File: config.mk
export PLATFORM = ihp-sg13g2
export DESIGN_NAME = word_tx_pacer_flat
export DESIGN_NICKNAME = d
export VERILOG_FILES = /design/src/rtl/word_tx_pacer_pkg.sv /design/src/rtl/word_tx_pacer_if.sv /design/src/rtl/word_tx_pacer_fifo.sv /design/src/rtl/word_tx_pacer.sv /design/src/flat_wrapper.sv
export SDC_FILE = /design/constraint.sdc
export NUM_CORES = 1
export LEC_CHECK = 0
export BUFFER_PORTS_ARGS = -buffer_cell sg13g2_buf_2
export CORE_MARGIN = 20
export CORE_UTILIZATION = 60
export DETAILED_ROUTE_END_ITERATION = 7
export PLACE_DENSITY = 0.83
export REMOVE_ABC_BUFFERS = 1
export SLEW_MARGIN = 15
export SYNTH_ARGS = -nofsm -noshare
export SYNTH_HDL_FRONTEND = slang
export SYNTH_SLANG_ARGS = --single-unit
File: constraint.sdc
create_clock -name clk -period 3.3 [get_ports clk]
set_clock_uncertainty 0.2 [all_clocks]
set_input_delay 0.33 -clock clk [delete_from_list [all_inputs] [get_ports clk]]
set_output_delay 0.33 -clock clk [all_outputs]
set_load 0.01 [all_outputs]
File: src/rtl/word_tx_pacer_pkg.sv
// Shared types and UART timing constants for the word pacer.
package link_pkg;

  typedef enum logic [1:0] {
    IDLE = 2'd0,
    GAP  = 2'd1,
    CSUM = 2'd2
  } tx_pacer_state_t;

  localparam int BITS_PER_UART_FRAME = 10;
  localparam int BYTES_PER_WORD      = 2;
  localparam int UART_CLKS_PER_BIT   = 434;
  localparam int GAP_MARGIN_CYCLES   = 120;
  // Two full UART frames plus slack so the transceiver is always done before the next word.
  localparam int DEFAULT_GAP_CYCLES  =
    BYTES_PER_WORD * BITS_PER_UART_FRAME * UART_CLKS_PER_BIT + GAP_MARGIN_CYCLES;

  typedef struct packed {
    logic        last;
    logic [15:0] data;
  } tx_word_t;

endpackage

File: src/rtl/word_tx_pacer_if.sv
// Core-side word bus plus transceiver send port and status of the pacer.
interface word_tx_pacer_if #(parameter int DEPTH = 8);
  logic [15:0]            in_data;
  logic                   in_valid;
  logic                   in_last;
  logic                   in_ready;
  logic [15:0]            data_send;
  logic                   data_send_valid;
  logic [$clog2(DEPTH):0] fifo_count;
  logic                   busy;

  modport master (
    output in_data, in_valid, in_last,
    input  in_ready, data_send, data_send_valid, fifo_count, busy
  );

  modport slave (
    input  in_data, in_valid, in_last,
    output in_ready, data_send, data_send_valid, fifo_count, busy
  );
endinterface

File: src/rtl/word_tx_pacer_fifo.sv
// Synchronous FIFO; pop on empty and push on full are ignored.
module word_fifo #(
  parameter int WIDTH = 17,
  parameter int DEPTH = 8
) (
  input  logic                     clk,
  input  logic                     rst,
  input  logic                     push,
  input  logic                     pop,
  input  logic [WIDTH-1:0]         din,
  output logic [WIDTH-1:0]         dout,
  output logic                     full,
  output logic                     empty,
  output logic [$clog2(DEPTH):0]   count
);
  localparam int AW = $clog2(DEPTH);
  localparam logic [AW:0] FULL_CNT = (AW+1)'(DEPTH);

  logic [WIDTH-1:0] mem_q [DEPTH];
  logic [AW-1:0]    wr_ptr_q, rd_ptr_q;
  logic [AW:0]      count_q;
  logic             do_push, do_pop;

  assign full    = (count_q == FULL_CNT);
  assign empty   = (count_q == '0);
  assign do_push = push && !full;
  assign do_pop  = pop && !empty;
  assign dout    = mem_q[rd_ptr_q];
  assign count   = count_q;

  // Storage write; contents need no reset since count gates visibility.
  always_ff @(posedge clk) begin
    if (do_push) mem_q[wr_ptr_q] <= din;
  end

  // Pointer and occupancy bookkeeping; simultaneous push and pop leave count unchanged.
  always_ff @(posedge clk) begin
    if (rst) begin
      wr_ptr_q <= '0;
      rd_ptr_q <= '0;
      count_q  <= '0;
    end else begin
      if (do_push) wr_ptr_q <= wr_ptr_q + AW'(1);
      if (do_pop)  rd_ptr_q <= rd_ptr_q + AW'(1);
      case ({do_push, do_pop})
        2'b10:   count_q <= count_q + (AW+1)'(1);
        2'b01:   count_q <= count_q - (AW+1)'(1);
        default: count_q <= count_q;
      endcase
    end
  end
endmodule

File: src/rtl/word_tx_pacer.sv
// Buffers core words and issues them to the UART transceiver at a fixed pace,
// optionally following each packet with a 16-bit wrap-around checksum word.
module word_tx_pacer
  import link_pkg::*;
#(
  parameter int DEPTH      = 8,
  parameter int GAP_CYCLES = DEFAULT_GAP_CYCLES,
  parameter int CSUM_EN    = 1
) (
  input  logic            clk,
  input  logic            rst,
  word_tx_pacer_if.slave  bus
);
  localparam int GW = (GAP_CYCLES > 1) ? $clog2(GAP_CYCLES) : 1;
  localparam int CW = $clog2(DEPTH) + 1;
  localparam logic [GW-1:0] GAP_LOAD = GW'(GAP_CYCLES - 1);

  tx_pacer_state_t state_q, state_d;
  logic [GW-1:0]   gap_q, gap_d;
  logic [15:0]     csum_q, csum_d;
  logic            pend_q, pend_d;
  logic [15:0]     ds_q, ds_d;
  logic            dsv_q, dsv_d;

  tx_word_t        head;
  logic            full, empty, push, pop;
  logic [CW-1:0]   count;

  assign bus.in_ready = !rst && !full;
  assign push         = bus.in_valid && bus.in_ready;
  // The FIFO is only drained from IDLE, so the gap is never shortened by a backlog.
  assign pop          = (state_q == IDLE) && !empty;

  word_fifo #(.WIDTH($bits(tx_word_t)), .DEPTH(DEPTH)) u_fifo (
    .clk   (clk),
    .rst   (rst),
    .push  (push),
    .pop   (pop),
    .din   ({bus.in_last, bus.in_data}),
    .dout  (head),
    .full  (full),
    .empty (empty),
    .count (count)
  );

  // Next-state logic: issue a word or checksum, then count out the gap.
  always_comb begin
    state_d = state_q;
    gap_d   = gap_q;
    csum_d  = csum_q;
    pend_d  = pend_q;
    ds_d    = ds_q;
    dsv_d   = 1'b0;
    case (state_q)
      IDLE: if (!empty) begin
        ds_d    = head.data;
        dsv_d   = 1'b1;
        csum_d  = csum_q + head.data;
        pend_d  = head.last && (CSUM_EN != 0);
        if (head.last && (CSUM_EN == 0)) csum_d = '0;
        gap_d   = GAP_LOAD;
        state_d = GAP;
      end
      GAP: begin
        if (gap_q == '0) state_d = pend_q ? CSUM : IDLE;
        else             gap_d   = gap_q - GW'(1);
      end
      CSUM: begin
        ds_d    = csum_q;
        dsv_d   = 1'b1;
        csum_d  = '0;
        pend_d  = 1'b0;
        gap_d   = GAP_LOAD;
        state_d = GAP;
      end
      default: state_d = IDLE;
    endcase
  end

  // State and output registers; reset abandons any gap and pending checksum.
  always_ff @(posedge clk) begin
    if (rst) begin
      state_q <= IDLE;
      gap_q   <= '0;
      csum_q  <= '0;
      pend_q  <= 1'b0;
      ds_q    <= '0;
      dsv_q   <= 1'b0;
    end else begin
      state_q <= state_d;
      gap_q   <= gap_d;
      csum_q  <= csum_d;
      pend_q  <= pend_d;
      ds_q    <= ds_d;
      dsv_q   <= dsv_d;
    end
  end

  assign bus.data_send       = ds_q;
  assign bus.data_send_valid = dsv_q;
  assign bus.fifo_count      = count;
  assign bus.busy            = (state_q != IDLE) || !empty;
endmodule

File: src/flat_wrapper.sv
// flat-port wrapper written by rule: the top's interface ports become plain ports
module word_tx_pacer_flat import link_pkg::*;
#(
  parameter int DEPTH      = 8,
  parameter int GAP_CYCLES = DEFAULT_GAP_CYCLES,
  parameter int CSUM_EN    = 1
)
  (clk, rst, bus_in_data, bus_in_valid, bus_in_last, bus_in_ready, bus_data_send, bus_data_send_valid, bus_fifo_count, bus_busy);
  word_tx_pacer_if #(.DEPTH(DEPTH)) bus_i ();
  input  logic clk;
  input  logic rst;
  input wire logic [$bits(bus_i.in_data)-1:0] bus_in_data;
  input wire logic [$bits(bus_i.in_valid)-1:0] bus_in_valid;
  input wire logic [$bits(bus_i.in_last)-1:0] bus_in_last;
  output wire logic [$bits(bus_i.in_ready)-1:0] bus_in_ready;
  output wire logic [$bits(bus_i.data_send)-1:0] bus_data_send;
  output wire logic [$bits(bus_i.data_send_valid)-1:0] bus_data_send_valid;
  output wire logic [$bits(bus_i.fifo_count)-1:0] bus_fifo_count;
  output wire logic [$bits(bus_i.busy)-1:0] bus_busy;
  assign bus_i.in_data = bus_in_data;
  assign bus_i.in_valid = bus_in_valid;
  assign bus_i.in_last = bus_in_last;
  assign bus_in_ready = bus_i.in_ready;
  assign bus_data_send = bus_i.data_send;
  assign bus_data_send_valid = bus_i.data_send_valid;
  assign bus_fifo_count = bus_i.fifo_count;
  assign bus_busy = bus_i.busy;
  word_tx_pacer #(.DEPTH(DEPTH), .GAP_CYCLES(GAP_CYCLES), .CSUM_EN(CSUM_EN)) u_core (.clk(clk), .rst(rst), .bus(bus_i));
endmodule
==> out/metrics.cfg, run 1 <==
[yosys]
synth_top_flop_cell = dfrbpq_1
synthesis.area_um2 = 18300
synth_compound_area_share_pct = 7.12
ys_ff_latch = 199
synth_mux_area_share_pct = 22.5
synthTopCellsByArea = dfrbpq_1 (53%), mux2_1 (15%), mux4_1 (6.9%)
postSynthCellCount = 843
ys_warn_count = 1
ys_seq_area_share_pct = 53.3
yosys.area_share.simple_pct = 9.80
synth_xor_area_share_pct = 1.67
synth_comb_area_leader = multiplexers
synthDistinctLibCells = 40
yosysTopAreaCellShare_pct = 53.3
synth.avg_cell_area_um2 = 21.7
yosysTopAreaCell = dfrbpq_1

[cells_and_area]
syn_to_final_growth_pct = 16.8
antenna_cells = 0
drive_gt1_share_pct = 11.0
fillers = 1203
fin_nets = 1141

[flow_run]
drv_cap = 0

[drt]
drtIter0Drc = 253
post_drt_wl_per_cell_um = 26.6
route.detailed.drc = 0
vias = 6711
ant_nets = 0
finalWirelength_mm = 29.9
vias_per_cell = 5.96
dr.pass1.iters = 4

[hold_path]
min_from = bus_in_data[8]
hp-class = input port to register
whs_path_depth = 2
hold_end = u_core.u_fifo.mem_q[3][8]

[timing]
hold_viol = 0
relSlewSlack_pct = 76.1
drv_fanout = 1
setup-violations-final = 0
rsz0062_at_grt = no
fmax_ghz = 0.325
hold-worst-slack_ps = 24.9
drv_slew = 0
timing.final.crit_share_pct = 93.3
tightest_slew_ps = 598
timing.final.crit_period_ps = 3080

[placement]
gp_congestion = 0.479
io_buffers = 42
place_hpwl_mm = 21.4

[setup_path]
critPathMaxStageDelay_ps = 500
critical_path.cell_chain = buf_4, mux4_1, mux2_1, or2_1, nand2_1, a221oi_1, nor4_1, nor4_2, a221oi_1, nor3_2, a221oi_1, or4_1, mux2_1, a21oi_2
crit_type = register to register
startpoint_type = register
path_delay_family = simple AND/OR/NAND/NOR gates
path_max_fanout = 8
critPathSlowestCell = a221oi_1
cp.arrival_ps = 3130
cpMostUsedCell = a221oi_1
crit_path_end_kind = register
rrSetupSlack_ps = 220
reg2reg_depth = 14
r2r_end = u_core.csum_q[15]
critPathRequiredTime_ps = 3350
cp_num_buf_inv = 1

[global_route]
grt_pass1_vias = 6960
track_usage_pct = 8.85
grt_max_degree = 17
grt_antenna_before_repair = 0
grt_first_pass_wirelength_mm = 47.2
grt_overflow = 0

[clock_network]
clk_latency_ps = 370
cts_inserted_buffers = 49
cts_resized = 0
cts_setup_buffers = 0
clkSinkCount = 199
h-tree-depth = 5
cts-root-buf = buf_8
cts_tree = done
holdBufCountCts = 15
cts_buffer_depth = 3
path_clk_slew_ps = 30

[floorplanning]
n_tap_cell = 0
design.die.area_um2 = 46100
die_h_um = 215
rows = 45
initial_core_util_pct = 61.8
io_pins = 43
core_area_um2 = 29600
die_w_um = 215

[status]
status = finished with violations
failed_checks = fanout limit

[power_and_ir_drop]
cellPowerDensity_nw_per_um2 = 418
p_leak_nw = 676
ir_drop_mv = 5.10
finalPower_mw = 8.93

-- where the power goes --
part / internal, mW / total [mW] / switching, mW
registers: 4.06 / 4.34 / 0.286
clock network: 1.45 / 2.18 / 0.733
logic: 1.13 / 2.41 / 1.27
-- synth_stat cells (all sizes together) (9+ instances only) --
cell type / number
dfrbpq: 199
mux2: 157
buf: 83
nor2: 71
a21oi: 50
nand2: 37
a22oi: 34
o21ai: 34
mux4: 33
nand2b: 18
and2: 16
nor3: 15
inv: 14
xnor2: 13
nand3: 12
or2: 9
-- area by class of cell --
class	count	area, µm²	share of cell area (%)
clock inverters	7	38.1	0.178
clock buffers	49	1500	7.03
tie cells	199	1440	6.75
inverters	14	81.6	0.382
repair buffers	112	1040	4.86
flip-flops and latches	199	9750	45.6
multi-input cells	546	7530	35.2
-- sequential cells by signal, indices dropped and copies added, names as in the netlist, named ones only --
register,flops
u_core.bus.data_send,16
u_core.bus.data_send_valid,1
u_core.csum_q,16
u_core.gap_q,14
u_core.pend_q,1
u_core.state_q,2
u_core.u_fifo.count,4
u_core.u_fifo.mem_q,136
u_core.u_fifo.rd_ptr_q,3
u_core.u_fifo.wr_ptr_q,3
-- stage by stage --
step	setup WS, ps	setup TNS, ps	utilization, %	std cells	cell area, µm²
after floorplan	-78.9	-129	-	958	18800
after global placement	309	0	66.1	1055	19600
after detailed placement	273	0	66.1	1055	19600
after CTS	251	0	72.1	1126	21400
after global routing	2.30	0	72.1	1126	21400
final	222	0	72.1	1126	21400
-- worst max-delay path by stage --
stage                        endpoint  cells past startpoint     start  slack (ps)
floorplan           u_core.csum_q[15]                     13  register         -80
global placement    u_core.csum_q[15]                     14  register         310
detailed placement  u_core.csum_q[15]                     15  register         270
CTS                 u_core.csum_q[15]                     15  register         250
global route        u_core.csum_q[15]                     14  register           2
finish              u_core.csum_q[15]                     14  register         220
-- kinds of logic (layout without fill, tap and decap cells) --
family,after synthesis,in the layout
AND/OR/NAND/NOR,206,206
XOR/XNOR,21,21
buffers and inverters,97,182
flip-flops,199,199
AO/OA/AOI/OAI,129,129
multiplexers,190,190
other,1,199
-- cell usage in the layout (no fill, tap or decap), types with 34 or more instances in the layout --
| cell type | count |
|---|---|
| buf_2 | 46 |
| dfrbpq_1 | 199 |
| tiehi | 199 |
| o21ai_1 | 34 |
| buf_1 | 50 |
| mux2_1 | 148 |
| a22oi_1 | 34 |
| nor2_1 | 70 |
| a21oi_1 | 46 |
| nand2_1 | 35 |
-- layer usage --
metal / vias to the layer above / global-route usage [%] / routed length, µm
Metal3: 103 / 13.9 / 13100
Metal2: 3067 / 22.4 / 16300
Metal1: 3539 / - / -
Metal4: 2 / 0 / 541
Metal5: - / 0 / 0
Power figures use the tool's default switching activity.
==> inputs of run 2 (changes only) <==
CTS_BUF_LIST = sg13g2_buf_4 sg13g2_buf_8   (was default)
==> run 2 against run 1 <==
  * The run still ends with fanout limit unresolved
  * Clock power down 19%
  * Critical path type unchanged
  * Largest cell class unchanged
  * Worst setup slack gained 24 ps
  * Flip-flop and latch count stayed put
  * Clock-buffer cell count stayed put
==> out/metrics.cfg, run 2 (synthesis results as in run 1) <==
[hold_path]
min_from = bus_in_data[2]  ; was bus_in_data[8]
hp-class = input port to register  ; unchanged

[cells_and_area]
syn_to_final_growth_pct = 13.7  ; was 16.8%
drive_gt1_share_pct = 11.2  ; was 11.0%
largest_register = u_core.u_fifo.mem_q  ; unchanged
layout_common_cells = dfrbpq_1 (199), tiehi (199), mux2_1 (148)  ; unchanged
largest_register_ffs = 136  ; unchanged
antenna_cells = 0  ; unchanged
fin_nets = 1129  ; was 1,141
postLayoutCoreUtil_pct = 70.3  ; was 72.1%

[timing]
hold_viol = 0  ; unchanged
rsz0062_at_grt = no  ; unchanged
drv_fanout = 1  ; unchanged
relSlewSlack_pct = 76.2  ; was 76.1%
fmax_ghz = 0.327  ; was 0.325 GHz
tightest_slew_ps = 596  ; was 598 ps
drv_slew = 0  ; unchanged
setup-violations-final = 0  ; unchanged
timing.final.crit_period_ps = 3050  ; was 3080 ps
hold-worst-slack_ps = 67.5  ; was 24.9 ps
timing.final.crit_share_pct = 92.5  ; was 93.3%

[global_route]
grt_first_pass_wirelength_mm = 46.2  ; was 47.2 mm
grt_pass1_vias = 6870  ; was 6,960
grt_overflow = 0  ; unchanged
grt_max_degree = 17  ; unchanged
grt_antenna_before_repair = 0  ; unchanged
track_usage_pct = 8.67  ; was 8.85%

[drt]
wl_metal2_mm = 16.1  ; was 16.3 mm
ant_nets = 0  ; unchanged
vias_per_cell = 5.93  ; was 5.96
routed-wl-metal3_mm = 13.0  ; was 13.1 mm
route.detailed.drc = 0  ; unchanged
dr.pass1.iters = 4  ; unchanged
route.metal4.wl_um = 328  ; was 541 µm
vias = 6604  ; was 6,711
dr.max_layer_used = Metal4
post_drt_wl_per_cell_um = 26.3  ; was 26.6 µm
drtIter0Drc = 348  ; was 253
finalWirelength_mm = 29.4  ; was 29.9 mm

[setup_path]
crit_type = register to register  ; unchanged
critPathRequiredTime_ps = 3290  ; was 3350 ps
cp.arrival_ps = 3040  ; was 3130 ps
startpoint_type = register  ; unchanged
path_max_fanout = 8  ; unchanged
crit_path_end_kind = register  ; unchanged

[clock_network]
clkSinkCount = 199  ; unchanged
cts_inserted_buffers = 49  ; unchanged
cts_buffer_depth = 3  ; unchanged
h-tree-depth = 5  ; unchanged
clk_latency_ps = 310  ; was 370 ps
cts_tree = done  ; unchanged
path_clk_slew_ps = 30  ; about the same
cts-root-buf = buf_8  ; unchanged

[power_and_ir_drop]
cellPowerDensity_nw_per_um2 = 408  ; was 418 nW/µm²
p_leak_nw = 685  ; was 676 nW
finalPower_mw = 8.49  ; was 8.93 mW
ir_drop_mv = 5.11  ; was 5.10 mV

[floorplanning]
io_pins = 43  ; unchanged
design.die.area_um2 = 46100  ; unchanged
rows = 45  ; unchanged
initial_core_util_pct = 61.8  ; unchanged
die_h_um = 215  ; unchanged
n_tap_cell = 0  ; unchanged
die_w_um = 215  ; unchanged
core_area_um2 = 29600  ; unchanged

[placement]
io_buffers = 42  ; unchanged
place_hpwl_mm = 21.4  ; unchanged
gp_congestion = 0.479  ; unchanged

[status]
status = finished with violations  ; unchanged
failed_checks = fanout limit  ; unchanged

[flow_run]
drv_cap = 0  ; unchanged

## run 2: changes by cell type in the layout (fill, tap and decap cells not counted), sizes merged
| cell | before | now |
|---|---|---|
| buf | 146 | 148 |
| dlygate4sd3 | 15 | 1 |
## run 2: power breakdown
group          internal, mW  switching (mW)
sequential             4.06           0.285
clock                  1.09           0.674
combinational          1.13            1.25
total                  6.28            2.21
## run 2: per-layer routing
layer / global-route usage [%] / up-vias
Metal2: 21.6 / 3008
Metal5: 0 / -
Metal3: 13.9 / 76
Metal1: - / 3520
Metal4: 0 / 0
## run 2: stage by stage
stage / worst slack [ps] / instance area (µm²) / cells / TNS, ps
final: 246 / 20800 / 1114 / 0
after global routing: 40.0 / 20800 / 1114 / 0
after CTS: 261 / 20800 / 1112 / 0
after detailed placement: 273 / 19600 / 1055 / 0
after global placement: 309 / 19600 / 1055 / 0
after floorplan: -78.9 / 18800 / 958 / -129
## run 2: cell type report
type                    count  area, µm²
flip-flops and latches    199       9750
fillers                  1292       8820
multi-input cells         546       7530
tie cells                 199       1440
clock buffers              49       1160
repair buffers            100        827
inverters                  14       81.6
clock inverters             7       38.1
## run 2: timing repair
| action | 4_1_cts | 5_1_grt |
|---|---|---|
| setup buffers | 0 | 2 |
| endpoints found under the setup margin | 0 | 1 |
| resized for setup | 0 | 0 |
| endpoints found under the hold margin | 1 | 0 |
| hold buffers | 1 | 0 |
## run 2: worst paths after layout
| kind | to | cells after the start | slack [ps] |
|---|---|---|---|
| worst min-delay path | u_core.u_fifo.mem_q[4][2] | 2 | 70 |
| worst max-delay path | u_core.csum_q[15] | 14 | 250 |
| worst min register to register | u_core.state_q[1] | 2 | 70 |
| worst max register to register | u_core.csum_q[15] | 14 | 250 |
## run 2: worst max-delay path, stage by stage, from the launching register on
cell	delay, ps
dfrbpq_1	300
buf_2	250
buf_1	370
mux4_1	320
mux2_1	200
and2_1	120
and2_1	70
a22oi_1	100
nand3_1	180
a221oi_1	220
nor3_2	110
and3_1	90
or4_1	200
mux2_1	150
a21oi_2	50
